`src/rtl/pwm_audio_decoder_if.sv`:
```
// Port bundle for pwm_audio_decoder: control/PWM input towards the decoder and
// the recovered-sample / status outputs back to the consumer.
interface pwm_audio_decoder_if #(
  parameter int SAMPLE_BITS = 12
);
  logic                   ena;
  logic                   pwm_in;
  logic [SAMPLE_BITS-1:0] sample;
  logic                   sample_valid;
  logic                   locked;
  logic                   err_timeout;
  logic                   err_period;

  modport master (
    output ena, pwm_in,
    input  sample, sample_valid, locked, err_timeout, err_period
  );

  modport slave (
    input  ena, pwm_in,
    output sample, sample_valid, locked, err_timeout, err_period
  );
endinterface

```
`src/rtl/pwm_audio_decoder.sv`:
```
// Recovers an audio sample from a PWM stream by measuring high time per frame
// (rise to rise). Optional frame-length check enabled by PWM_DEC_PERIOD_CHECK_EN.
module pwm_audio_decoder #(
  parameter int SAMPLE_BITS    = 12,
  parameter int PERIOD_CYCLES  = 4096,
  parameter int TIMEOUT_CYCLES = 8192,
  parameter int PERIOD_TOL     = 16
) (
  input  logic               clk,
  input  logic               rst,
  pwm_audio_decoder_if.slave bus
);
  localparam int HW = SAMPLE_BITS + 1;
  localparam int PW = $clog2(TIMEOUT_CYCLES) + 1;
  localparam logic [HW-1:0]          HIGH_MAX = '1;
  localparam logic [SAMPLE_BITS-1:0] SMP_MAX  = '1;
  localparam logic [PW-1:0]          TO_CNT   = PW'(TIMEOUT_CYCLES);

  typedef enum logic {IDLE, MEASURE} state_e;

  state_e                 state_q, state_d;
  logic [2:0]             sync_q;
  logic [PW-1:0]          period_cnt_q, period_cnt_d;
  logic [HW-1:0]          high_cnt_q, high_cnt_d;
  logic [SAMPLE_BITS-1:0] sample_q, sample_d;
  logic                   valid_q, valid_d;
  logic                   locked_q, locked_d;
  logic                   err_to_q, err_to_d;
  logic                   err_per_q, err_per_d;
  logic                   s2, rise, per_bad;
  logic [SAMPLE_BITS-1:0] high_sat;

  // sync_q[1] is the synchronized level, sync_q[2] its one-cycle delay
  assign s2   = sync_q[1];
  assign rise = sync_q[1] & ~sync_q[2];
  assign high_sat = (high_cnt_q > HW'(SMP_MAX)) ? SMP_MAX : high_cnt_q[SAMPLE_BITS-1:0];

`ifdef PWM_DEC_PERIOD_CHECK_EN
  localparam logic [PW-1:0] PER_HI = PW'(PERIOD_CYCLES + PERIOD_TOL);
  localparam logic [PW-1:0] PER_LO = PW'(PERIOD_CYCLES - PERIOD_TOL);
  assign per_bad = (period_cnt_q > PER_HI) || (period_cnt_q < PER_LO);
`else
  assign per_bad = 1'b0;
`endif

  always_ff @(posedge clk) begin
    if (rst) begin
      sync_q       <= '0;
      state_q      <= IDLE;
      period_cnt_q <= '0;
      high_cnt_q   <= '0;
      sample_q     <= '0;
      valid_q      <= 1'b0;
      locked_q     <= 1'b0;
      err_to_q     <= 1'b0;
      err_per_q    <= 1'b0;
    end else begin
      sync_q       <= {sync_q[1:0], bus.pwm_in};
      state_q      <= state_d;
      period_cnt_q <= period_cnt_d;
      high_cnt_q   <= high_cnt_d;
      sample_q     <= sample_d;
      valid_q      <= valid_d;
      locked_q     <= locked_d;
      err_to_q     <= err_to_d;
      err_per_q    <= err_per_d;
    end
  end

  always_comb begin
    state_d      = state_q;
    period_cnt_d = period_cnt_q;
    high_cnt_d   = high_cnt_q;
    sample_d     = sample_q;
    valid_d      = 1'b0;
    locked_d     = locked_q;
    err_to_d     = err_to_q;
    err_per_d    = err_per_q;
    if (!bus.ena) begin
      state_d      = IDLE;
      period_cnt_d = '0;
      high_cnt_d   = '0;
      locked_d     = 1'b0;
    end else begin
      case (state_q)
        IDLE: begin
          period_cnt_d = '0;
          high_cnt_d   = '0;
          if (rise) begin
            state_d      = MEASURE;
            period_cnt_d = PW'(1);
            high_cnt_d   = HW'(1);
          end
        end
        MEASURE: begin
          // A rise completes the frame and takes priority over a coincident timeout
          if (rise) begin
            sample_d     = high_sat;
            valid_d      = 1'b1;
            locked_d     = 1'b1;
            period_cnt_d = PW'(1);
            high_cnt_d   = HW'(1);
            if (per_bad) err_per_d = 1'b1;
          end else if (period_cnt_q >= TO_CNT) begin
            sample_d     = s2 ? SMP_MAX : '0;
            valid_d      = 1'b1;
            err_to_d     = 1'b1;
            locked_d     = 1'b0;
            state_d      = IDLE;
            period_cnt_d = '0;
            high_cnt_d   = '0;
          end else begin
            period_cnt_d = period_cnt_q + PW'(1);
            if (s2 && (high_cnt_q != HIGH_MAX)) high_cnt_d = high_cnt_q + HW'(1);
          end
        end
        default: state_d = IDLE;
      endcase
    end
  end

  assign bus.sample       = sample_q;
  assign bus.sample_valid = valid_q;
  assign bus.locked       = locked_q;
  assign bus.err_timeout  = err_to_q;
  assign bus.err_period   = err_per_q;
endmodule

```
`src/flat_wrapper.sv`:
```
// flat-port wrapper written by rule: the top's interface ports become plain ports
module pwm_audio_decoder_flat 
#(
  parameter int SAMPLE_BITS    = 12,
  parameter int PERIOD_CYCLES  = 4096,
  parameter int TIMEOUT_CYCLES = 8192,
  parameter int PERIOD_TOL     = 16
)
  (clk, rst, bus_ena, bus_pwm_in, bus_sample, bus_sample_valid, bus_locked, bus_err_timeout, bus_err_period);
  pwm_audio_decoder_if #(.SAMPLE_BITS(SAMPLE_BITS)) bus_i ();
  input  logic clk;
  input  logic rst;
  input wire logic [$bits(bus_i.ena)-1:0] bus_ena;
  input wire logic [$bits(bus_i.pwm_in)-1:0] bus_pwm_in;
  output wire logic [$bits(bus_i.sample)-1:0] bus_sample;
  output wire logic [$bits(bus_i.sample_valid)-1:0] bus_sample_valid;
  output wire logic [$bits(bus_i.locked)-1:0] bus_locked;
  output wire logic [$bits(bus_i.err_timeout)-1:0] bus_err_timeout;
  output wire logic [$bits(bus_i.err_period)-1:0] bus_err_period;
  assign bus_i.ena = bus_ena;
  assign bus_i.pwm_in = bus_pwm_in;
  assign bus_sample = bus_i.sample;
  assign bus_sample_valid = bus_i.sample_valid;
  assign bus_locked = bus_i.locked;
  assign bus_err_timeout = bus_i.err_timeout;
  assign bus_err_period = bus_i.err_period;
  pwm_audio_decoder #(.SAMPLE_BITS(SAMPLE_BITS), .PERIOD_CYCLES(PERIOD_CYCLES), .TIMEOUT_CYCLES(TIMEOUT_CYCLES), .PERIOD_TOL(PERIOD_TOL)) u_core (.clk(clk), .rst(rst), .bus(bus_i));
endmodule
```
`config.mk`:
```
export PLATFORM = asap7
export DESIGN_NAME = pwm_audio_decoder_flat
export DESIGN_NICKNAME = d
export VERILOG_FILES = /design/src/rtl/pwm_audio_decoder_if.sv /design/src/rtl/pwm_audio_decoder.sv /design/src/flat_wrapper.sv
export SDC_FILE = /design/constraint.sdc
export NUM_CORES = 1
export LEC_CHECK = 0
export BUFFER_PORTS_ARGS = -buffer_cell BUFx2_ASAP7_75t_R
export CAP_MARGIN = 20
export CELL_PAD_IN_SITES_DETAIL_PLACEMENT = 0
export CELL_PAD_IN_SITES_GLOBAL_PLACEMENT = 1
export CORE_ASPECT_RATIO = 0.7
export CORE_UTILIZATION = 53
export CORNER = WC
export CTS_BUF_LIST = BUFx4_ASAP7_75t_R
export CTS_CLUSTER_DIAMETER = 8
export DETAILED_ROUTE_END_ITERATION = 10
export GPL_ROUTABILITY_DRIVEN = 0
export HOLD_SLACK_MARGIN = 3.0
export PLACE_DENSITY = 0.91
export REMOVE_ABC_BUFFERS = 1
export SLEW_MARGIN = 20
export SYNTH_ARGS = -nofsm -noshare
export SYNTH_HDL_FRONTEND = slang
export SYNTH_SLANG_ARGS = --single-unit
```
`constraint.sdc`:
```
# times in ps, capacitances in fF
create_clock -name clk -period 1440 [get_ports clk]
set_input_delay 288 -clock clk [delete_from_list [all_inputs] [get_ports clk]]
set_output_delay 288 -clock clk [all_outputs]
set_load 0.5 [all_outputs]
```
-- After elaboration in Yosys (flattened, before gate mapping)
Cells that the tools add are included.
W data, S select, Z words.
- add/subtract/negate cells: 2
- multiply operators: 0
- divide/modulo/power cells: 0
- $lt $le $gt $ge: 2
- equality and inequality tests: 2
- shift operators: 0
- mux-type cells: 21
- bitwise logic cells: 5
- reductions and logical operators: 7
- operators with widths (cell ; count):
    $mux W12 ; 4
    $mux W13 ; 3
    $mux W14 ; 2
    $pmux W14 S2 ; 1
    $pmux W13 S2 ; 1
    $add A14 B1 Y14 const B ; 1
    $ge A14 B14 Y1 const B ; 1
    $add A13 B1 Y13 const B ; 1
    $gt A13 B12 Y1 const B ; 1
    $ne A13 B13 Y1 const B ; 1
    $mux W1 ; 9
    $ne A4 B4 Y1 const B ; 1
    $not A1 Y1 ; 4
    $reduce_and A4 Y1 ; 1
    $reduce_and A3 Y1 ; 1
    $reduce_or A3 Y1 ; 1
    $pmux W1 S2 ; 1
    $reduce_and A2 Y1 ; 1
    $reduce_bool A2 Y1 ; 1
    $reduce_or A2 Y1 ; 1
    $and A1 B1 Y1 ; 1
    $logic_and A1 B1 Y1 ; 1
- register bits: 46
- latch bits: 0
- RAM bits: 0
- memory bits (read-only): 0
- input bits: 4
- output and inout port bits: 16
- logic and storage cells: 47
- memories: 0

-- Logic depth before layout (Yosys ltp)
Gate-level depths: netlist of the first run.
- depth after elaboration: 6
- depth in mapped cells: 6
- gate-level depth less buffers: 5

-- Least setup slack after synthesis of the first run
Ideal clock, no wire load.
- path kind: input to register
- start point: input rst
- end point: register u_core.high_cnt_q[1]
- setup time: 27.6 ps
- data arrival time: 520.2 ps
- data required time: 1412.4 ps
- setup slack: 892.3 ps
- stages on the path: 6
- buffers on the path: 2
- path through: INVx1 > AND2x2 > AND3x1 > BUFx2 > OA211x2 > BUFx2
- longest elaborated chain between the ends: 1
- ends and longest elaborated chain (item ; RTL line ; RTL):
    start, declared ; flat_wrapper.sv:12 ; input logic rst;
    $reduce_or A2 Y1 (no source line) ; n/a ;
    end signal, assigned ; pwm_audio_decoder.sv:61 ; high_cnt_q <= high_cnt_d;
    end, declared ; pwm_audio_decoder.sv:24 ; logic [HW-1:0] high_cnt_q, high_cnt_d;
No other way between the ends.
A chain may end at the register's enable or synchronous reset.

-- Final worst setup path of the first run
- start point: input rst
- end point: register u_core.period_cnt_q[7]
- longest elaborated chain between the ends: 1
- ends and longest elaborated chain (item ; RTL line ; RTL):
    $reduce_or A2 Y1 (no source line) ; n/a ;
    end signal, assigned ; pwm_audio_decoder.sv:60 ; period_cnt_q <= period_cnt_d;
    end, declared ; pwm_audio_decoder.sv:23 ; logic [PW-1:0] period_cnt_q, period_cnt_d;
No other way between the ends.

==> report_table.html, run 1 <==
<table>
<tr><th>Metric</th><th>Value</th></tr>
<tr><th colspan="2">Critical path</th></tr>
<tr><td>Terminus of the critical flop-to-flop path</td><td>u_core.period_cnt_q[12]</td></tr>
<tr><td>WS Path Type</td><td>input port to flip-flop</td></tr>
<tr><td>Worst Setup Start Kind</td><td>input port</td></tr>
<tr><td>Crit path capture type</td><td>flip-flop</td></tr>
<tr><td>Critical Path RT</td><td>1501 ps</td></tr>
<tr><td>Endpoint arrival time on the critical path</td><td>644 ps</td></tr>
<tr><td>Setup slack, reg-to-reg</td><td>931 ps</td></tr>
<tr><td>Critical path origin</td><td>rst</td></tr>
<tr><td>R2r worst-path depth</td><td>5</td></tr>
<tr><td>Peak fanout along the critical path</td><td>20</td></tr>
<tr><td>Worst setup endpoint</td><td>u_core.period_cnt_q[7]</td></tr>
<tr><td>R2R Path Start</td><td>u_core.period_cnt_q[0]</td></tr>
<tr><th colspan="2">Timing</th></tr>
<tr><td>Unrepaired setup endpoints after global routing</td><td>false</td></tr>
<tr><td>Slew Limit Fails</td><td>0</td></tr>
<tr><td>Final worst slack</td><td>857.4 ps</td></tr>
<tr><td>Worst relative slew slack</td><td>0.3349</td></tr>
<tr><td>Minimum clock period</td><td>between 500 and 600 ps</td></tr>
<tr><td>Final critical-path share of the clock period</td><td>0.4046</td></tr>
<tr><td>Setup-violating endpoint count in the final report</td><td>0</td></tr>
<tr><td>Sum of negative setup slack</td><td>0 ps</td></tr>
<tr><td>Worst-case clock skew</td><td>5.844 ps</td></tr>
<tr><td>Final hold vios</td><td>0</td></tr>
<tr><td>Hold slack</td><td>73.15 ps</td></tr>
<tr><td>Slew @ Worst Pin</td><td>between 200 and 250 ps</td></tr>
<tr><td>FMAX</td><td>~1700 MHz</td></tr>
<tr><th colspan="2">Job</th></tr>
<tr><td>MaxCap Viol Count</td><td>0</td></tr>
<tr><th colspan="2">Clocking</th></tr>
<tr><td>Root buf cell</td><td>BUFx4</td></tr>
<tr><td>CTS buffer count</td><td>5</td></tr>
<tr><td>H-tree levels</td><td>2</td></tr>
<tr><td>Number of buffers inserted for hold repair after clock tree synthesis</td><td>0</td></tr>
<tr><td>Setup fix buffers added after clock tree synthesis</td><td>0</td></tr>
<tr><td>CTS Buffer Depth</td><td>2</td></tr>
<tr><td># clock sinks</td><td>46</td></tr>
<tr><td>Skew-Pair Late Insertion Delay</td><td>82 ps</td></tr>
<tr><td>Cts repair resizes</td><td>0</td></tr>
<tr><td>Clock tree from TritonCTS</td><td>done</td></tr>
<tr><td>Register clock-pin slew on the reported worst setup and hold paths</td><td>between 30 and 40 ps</td></tr>
<tr><th colspan="2">Hold path</th></tr>
<tr><td>Hold crit path type</td><td>flip-flop to flip-flop</td></tr>
<tr><td>Worst Hold Path Cells</td><td>1</td></tr>
<tr><td>Startpoint of the lowest-slack hold path</td><td>u_core.sync_q[0]</td></tr>
<tr><th colspan="2">Floorplanning</th></tr>
<tr><td>Die area</td><td>91.49 sq um</td></tr>
<tr><td>Top Ports</td><td>20</td></tr>
<tr><td>Rows</td><td>23</td></tr>
<tr><td>Die span in y</td><td>8.308 microns</td></tr>
<tr><td>Horizontal extent of the die</td><td>between 10 and 15 microns</td></tr>
<tr><td>Starting utilization of the core area</td><td>0.5414</td></tr>
<tr><td>Core Box Area</td><td>between 50 and 60 sq um</td></tr>
<tr><th colspan="2">Finish</th></tr>
<tr><td>Highest-count cells in the layout ignoring fill and taps</td><td>DFFHQNx1 (46), INVx1 (24), OR3x1 (19), BUFx2 (18), AO21x1 (15)</td></tr>
<tr><td>Antenna diode count</td><td>0</td></tr>
<tr><td>Layout Cell Area excl Fill</td><td>32.72 sq um</td></tr>
<tr><td>Share of layout cells above drive strength 1</td><td>0.3071</td></tr>
<tr><td>Share of the core filled with cells</td><td>0.5877</td></tr>
<tr><td>Most frequent standard cell in the layout excluding fill and tap cells</td><td>DFFHQNx1</td></tr>
<tr><td>Final layout net count</td><td>244</td></tr>
<tr><td>Syn-to-layout area delta</td><td>8.563%</td></tr>
<tr><th colspan="2">Yosys</th></tr>
<tr><td>Number of distinct library cells after synthesis</td><td>28</td></tr>
<tr><td>Synthesized netlist cell count</td><td>about 230</td></tr>
<tr><td>Cell type contributing the most total cell area after synthesis</td><td>DFFHQNx1</td></tr>
<tr><td>Number of warnings issued by yosys</td><td>1</td></tr>
<tr><td>Fraction of post-synthesis cell area in the top cell type by area</td><td>0.4451</td></tr>
<tr><td>Sequential-to-total area share from yosys stat</td><td>0.4451</td></tr>
<tr><td>Flop and latch count out of synthesis</td><td>46</td></tr>
<tr><td>Mapped cell area</td><td>30.14 sq um</td></tr>
<tr><td>Main area contributors after synthesis</td><td>DFFHQNx1 (45%), OR3x1 (5.5%), OAI21x1 (5.0%)</td></tr>
<tr><td>Mean post-synth cell area</td><td>between 0.1 and 0.15 sq um</td></tr>
<tr><th colspan="2">Route</th></tr>
<tr><td>DRC violation count after routing</td><td>0</td></tr>
<tr><td>M3 wire length</td><td>194 microns</td></tr>
<tr><td>Total wirelength of the detailed-routed design</td><td>470 microns</td></tr>
<tr><td>Total number of vias</td><td>1921</td></tr>
<tr><td>Detailed Route Iter0 Violations</td><td>46</td></tr>
<tr><td>Antenna-violating nets left</td><td>0</td></tr>
<tr><td>Vias per Instance</td><td>6.693</td></tr>
<tr><td>Wire length on M2</td><td>222 microns</td></tr>
<tr><td>Number of detailed-routing iterations run before antenna repair</td><td>4</td></tr>
<tr><td>Length of routed M4 wiring</td><td>41 microns</td></tr>
<tr><td>Detail-routed net length per standard cell</td><td>~1.6 microns</td></tr>
<tr><th colspan="2">GRT</th></tr>
<tr><td>Via count of the first global-routing pass</td><td>1696</td></tr>
<tr><td>Global route overflow</td><td>0</td></tr>
<tr><td>First-pass GRT wire length</td><td>792 microns</td></tr>
<tr><td>Overall global routing resource usage</td><td>0.06733</td></tr>
<tr><td>Pin count of the biggest net entering global routing</td><td>21</td></tr>
<tr><th colspan="2">Pwr</th></tr>
<tr><td>PwrDens</td><td>1434 nW/um^2</td></tr>
<tr><td>Leakage</td><td>approximately 0.43 uW</td></tr>
<tr><td>Worst VDD drop</td><td>0.0006523 V</td></tr>
<tr><th colspan="2">Place</th></tr>
<tr><td>Post-placement cell area</td><td>approximately 32 sq um</td></tr>
<tr><td>Port buffer count</td><td>18</td></tr>
<tr><td>HPWL reported at the end of detailed placement</td><td>~340 microns</td></tr>
<tr><td>Worst setup slack before clock tree synthesis</td><td>766.4 ps</td></tr>
<tr><th colspan="2">Run status</th></tr>
<tr><td>Run status</td><td>finished, final reports clean</td></tr>
</table>
-- flip-flops by register name, indices dropped and copies added, names as in the netlist --
register / count
u_core.bus.sample: 12
u_core.period_cnt_q: 14
u_core.state_q: 1
u_core.bus.err_timeout: 1
u_core.sync_q: 3
u_core.bus.sample_valid: 1
u_core.bus.locked: 1
u_core.high_cnt_q: 13
-- worst max-delay path, cell delays in order --
cell and delay (ps):
BUFx2 42, INVx1 50, AND2x2 54, AND3x1 125, AND3x2 79
-- cells by family (layout without fill, tap and decap cells) --
group / Yosys count / count (layout) / share of synthesized area
compound gates: 51 / 51 / 0.1916
xor+xnor: 8 / 8 / 0.04257
buf+inv: 37 / 52 / 0.06725
flops: 46 / 46 / 0.4451
other cells: 1 / 1 / 0.001451
simple gates: 83 / 83 / 0.2521
-- how the worst min path moves through the flow --
stage	to	slack (ps)
2_1_floorplan	u_core.sync_q[1]	70
3_3_place_gp	u_core.sync_q[1]	72
3_5_place_dp	u_core.sync_q[1]	73
4_1_cts	u_core.sync_q[1]	73
5_1_grt	u_core.sync_q[1]	79
6_report	u_core.sync_q[1]	73
-- per-stage QoR --
stage,std cells,total power (uW)
after global routing,287,48.21
final,287,46.93
after global placement,279,32.83
after floorplan,215,32.40
after detailed placement,279,32.83
after CTS,287,47.09
-- Yosys cell counts, drive strengths merged --
cell,count
INV,26
TIELO,1
OA211,6
OAI22,4
AOI211,4
OR3,19
OR4,6
OAI21,13
OA21,6
AND3,16
XOR2,5
AOI21,3
OR2,6
NAND2,12
XNOR2,3
OR5,3
NOR2,4
DFFHQN,46
AND2,15
BUF,11
AO21,15
AND4,2
-- power by group --
part / leakage [uW] / switching [uW] / internal [uW] / total, uW
registers: 0.116 / 0.181 / 29.7 / 30.0
logic: 0.299 / 0.836 / 0.454 / 1.59
clock network: 0.0113 / 9.16 / 6.17 / 15.3
-- metal layers --
| layer | vias to the layer above | global-route usage | share of wire |
|---|---|---|---|
| M7 | - | 0 | 0 |
| M4 | 19 | 0.02538 | 0.087 |
| M6 | 0 | 0 | 0 |
| M5 | 0 | 0.01756 | 0.023 |
| M1 | 791 | - | - |
| M2 | 1024 | 0.1796 | 0.47 |
| M3 | 87 | 0.1085 | 0.41 |
-- layout make-up --
type                       count  area, sq um
fill                         322        22.95
timing repair buffer          18        1.312
clock buffer                   6       0.6124
inverter                      26        1.225
clock inverter                 2       0.1166
multi-input combinational    142        14.65
tie                            1      0.04374
tap                           46        1.341
sequential                    46        13.41
Power figures use the tool's default switching activity.
==> run 2: changes to the inputs <==
Settings changed: CORE_UTILIZATION 53 to 49, PLACE_DENSITY 0.91 to 0.85.
Clock period 1440 ps to 555 ps, I/O delays scaled along.
==> run 2 against run 1 <==
Net effect:
- clock power grew 140%
- first-iteration DRC count grew 13%
- sequential power grew to 2.6 times the previous value
- combinational power grew 140%
- non-clock buffer count grew 4
- highest routed layer unchanged
- critical path type is now flip-flop to flip-flop
- count of clock-buffer cells in the layout shrank 1
- total power grew to 2.5 times the previous value
- setup slack lost 800 ps
==> report_table.html, run 2 (same netlist as run 1, synthesis figures left out) <==
<table>
<tr><th>Metric</th><th>Value</th></tr>
<tr><th colspan="2">Timing</th></tr>
<tr><td>Worst-case clock skew</td><td>5.741 ps</td></tr>
<tr><td>Final worst slack</td><td>59.07 ps</td></tr>
<tr><td>Unrepaired setup endpoints after global routing</td><td>false</td></tr>
<tr><td>Sum of negative setup slack</td><td>0 ps</td></tr>
<tr><td>Slew @ Worst Pin</td><td>117.2 ps</td></tr>
<tr><td>Final critical-path share of the clock period</td><td>0.8936</td></tr>
<tr><td>Final hold vios</td><td>0</td></tr>
<tr><td>Setup-violating endpoint count in the final report</td><td>0</td></tr>
<tr><td>Worst relative slew slack</td><td>0.6338</td></tr>
<tr><td>Slew Limit Fails</td><td>0</td></tr>
<tr><td>Hold slack</td><td>54.05 ps</td></tr>
<tr><td>Minimum clock period</td><td>495.9 ps</td></tr>
<tr><td>FMAX</td><td>2016 MHz</td></tr>
<tr><th colspan="2">Route</th></tr>
<tr><td>Detailed Route Iter0 Violations</td><td>52</td></tr>
<tr><td>Detail-routed net length per standard cell</td><td>approximately 1.5 microns</td></tr>
<tr><td>Vias per Instance</td><td>between 6 and 7</td></tr>
<tr><td>Antenna-violating nets left</td><td>0</td></tr>
<tr><td>Number of detailed-routing iterations run before antenna repair</td><td>2</td></tr>
<tr><td>DRC violation count after routing</td><td>0</td></tr>
<tr><td>Total number of vias</td><td>1923</td></tr>
<tr><td>Total wirelength of the detailed-routed design</td><td>447 microns</td></tr>
<tr><th colspan="2">Finish</th></tr>
<tr><td>Number of standard cells in the final layout excluding fillers</td><td>292</td></tr>
<tr><td>Antenna diode count</td><td>0</td></tr>
<tr><td>Syn-to-layout area delta</td><td>9.434%</td></tr>
<tr><td>Share of layout cells above drive strength 1</td><td>0.3156</td></tr>
<tr><td>Largest register FFs</td><td>14</td></tr>
<tr><td>Most frequent standard cell in the layout excluding fill and tap cells</td><td>DFFHQNx1</td></tr>
<tr><td>Highest-count cells in the layout ignoring fill and taps</td><td>DFFHQNx1 (46), INVx1 (24), BUFx2 (22), OR3x1 (19), AO21x1 (15)</td></tr>
<tr><td>Final layout net count</td><td>248</td></tr>
<tr><td>Register name with the most flops</td><td>u_core.period_cnt_q</td></tr>
<tr><td>Layout Cell Area excl Fill</td><td>32.98 sq um</td></tr>
<tr><th colspan="2">Floorplanning</th></tr>
<tr><td>Horizontal extent of the die</td><td>roughly 11 microns</td></tr>
<tr><td>Top Ports</td><td>20</td></tr>
<tr><td>Starting utilization of the core area</td><td>0.4978</td></tr>
<tr><td>Core Box Area</td><td>60.54 sq um</td></tr>
<tr><td>Rows</td><td>24</td></tr>
<tr><td>Die area</td><td>97.36 sq um</td></tr>
<tr><td>Die span in y</td><td>8.561 microns</td></tr>
<tr><th colspan="2">Place</th></tr>
<tr><td>HPWL reported at the end of detailed placement</td><td>around 340 microns</td></tr>
<tr><td>Cell count after placement</td><td>approximately 290</td></tr>
<tr><td>Worst setup slack before clock tree synthesis</td><td>59.62 ps</td></tr>
<tr><td>Post-placement cell area</td><td>32.34 sq um</td></tr>
<tr><td>Port buffer count</td><td>18</td></tr>
<tr><th colspan="2">Clocking</th></tr>
<tr><td>CTS buffer count</td><td>5</td></tr>
<tr><td>Number of buffers inserted for hold repair after clock tree synthesis</td><td>0</td></tr>
<tr><td>H-tree levels</td><td>2</td></tr>
<tr><td>CTS Buffer Depth</td><td>2</td></tr>
<tr><td>Root buf cell</td><td>BUFx4</td></tr>
<tr><td># clock sinks</td><td>46</td></tr>
<tr><td>Cts repair resizes</td><td>0</td></tr>
<tr><td>Skew-Pair Late Insertion Delay</td><td>81 ps</td></tr>
<tr><td>Setup fix buffers added after clock tree synthesis</td><td>0</td></tr>
<tr><td>Register clock-pin slew on the reported worst setup and hold paths</td><td>39 ps</td></tr>
<tr><td>Clock tree from TritonCTS</td><td>done</td></tr>
<tr><th colspan="2">Pwr</th></tr>
<tr><td>Worst VDD drop</td><td>0.001071 V</td></tr>
<tr><td>PwrDens</td><td>3591 nW/um^2</td></tr>
<tr><td>Leakage</td><td>around 0.43 uW</td></tr>
<tr><th colspan="2">GRT</th></tr>
<tr><td>Global route overflow</td><td>0</td></tr>
<tr><td>First-pass GRT wire length</td><td>732 microns</td></tr>
<tr><td>Overall global routing resource usage</td><td>0.05744</td></tr>
<tr><td>Via count of the first global-routing pass</td><td>between 1.5k and 2k</td></tr>
<tr><td>Pin count of the biggest net entering global routing</td><td>19</td></tr>
<tr><th colspan="2">Hold path</th></tr>
<tr><td>Hold crit path type</td><td>input port to flip-flop</td></tr>
<tr><th colspan="2">Critical path</th></tr>
<tr><td>WS Path Type</td><td>flip-flop to flip-flop</td></tr>
<tr><td>Crit path capture type</td><td>flip-flop</td></tr>
<tr><td>Worst Setup Start Kind</td><td>flip-flop</td></tr>
<tr><td>Critical Path RT</td><td>618 ps</td></tr>
<tr><td>Endpoint arrival time on the critical path</td><td>around 560 ps</td></tr>
<tr><td>Setup slack, reg-to-reg</td><td>59 ps</td></tr>
<tr><td>Peak fanout along the critical path</td><td>5</td></tr>
<tr><th colspan="2">Run status</th></tr>
<tr><td>Run status</td><td>finished, final reports clean</td></tr>
<tr><th colspan="2">Job</th></tr>
<tr><td>MaxCap Viol Count</td><td>0</td></tr>
</table>
run 2: cell types whose count changed in the layout (fill, tap and decap cells not counted):
cell | before | now
BUFx2 | 18 | 22
BUFx4 | 6 | 5
INVx2 | 3 | 2
INVx3 | 0 | 1
run 2: area by class of cell:
class | count | area [sq um]
fill | 322 | 27.56
multi-input combinational | 142 | 14.65
tap | 48 | 1.400
inverter | 26 | 1.225
clock buffer | 5 | 0.5103
clock inverter | 2 | 0.1312
sequential | 46 | 13.41
timing repair buffer | 22 | 1.604
tie | 1 | 0.04374
run 2: final timing paths:
| kind | start | endpoint | cells past startpoint |
|---|---|---|---|
| max | u_core.period_cnt_q[1] | u_core.period_cnt_q[12] | 5 |
| max reg2reg | u_core.period_cnt_q[1] | u_core.period_cnt_q[12] | 5 |
| min reg2reg | u_core.sync_q[0] | u_core.sync_q[1] | 1 |
| min | bus_pwm_in | u_core.sync_q[0] | 2 |
run 2: critical path, cell delays in order (launching register included):
cell and delay (ps):
DFFHQNx1 103, OR4x2 86, OR5x2 105, OR5x2 100, XOR2x2 57, AND2x4 26
run 2: layer usage:
metal	wire length, microns	up-vias	GRT usage
M1	-	798	-
M2	220	1032	0.1559
M3	189	75	0.09302
M4	28	18	0.02335
M5	9	0	0.01146
M6	0	0	0
M7	0	-	0
run 2: per-stage QoR:
| step | utilization | power [uW] |
|---|---|---|
| 2_1_floorplan | - | 83.47 |
| 3_5_place_dp | 0.5342 | 84.64 |
| 3_3_place_gp | 0.5342 | 84.65 |
| 4_1_cts | 0.5448 | 119.1 |
| 5_1_grt | 0.5448 | 121.4 |
| 6_report | 0.5448 | 118.4 |
run 2: where the power goes:
group,total (uW),leakage (uW),internal [uW],switching [uW]
sequential,77.6,0.116,77.1,0.363
clock,37.0,0.0100,13.8,23.3
combinational,3.84,0.306,1.25,2.29
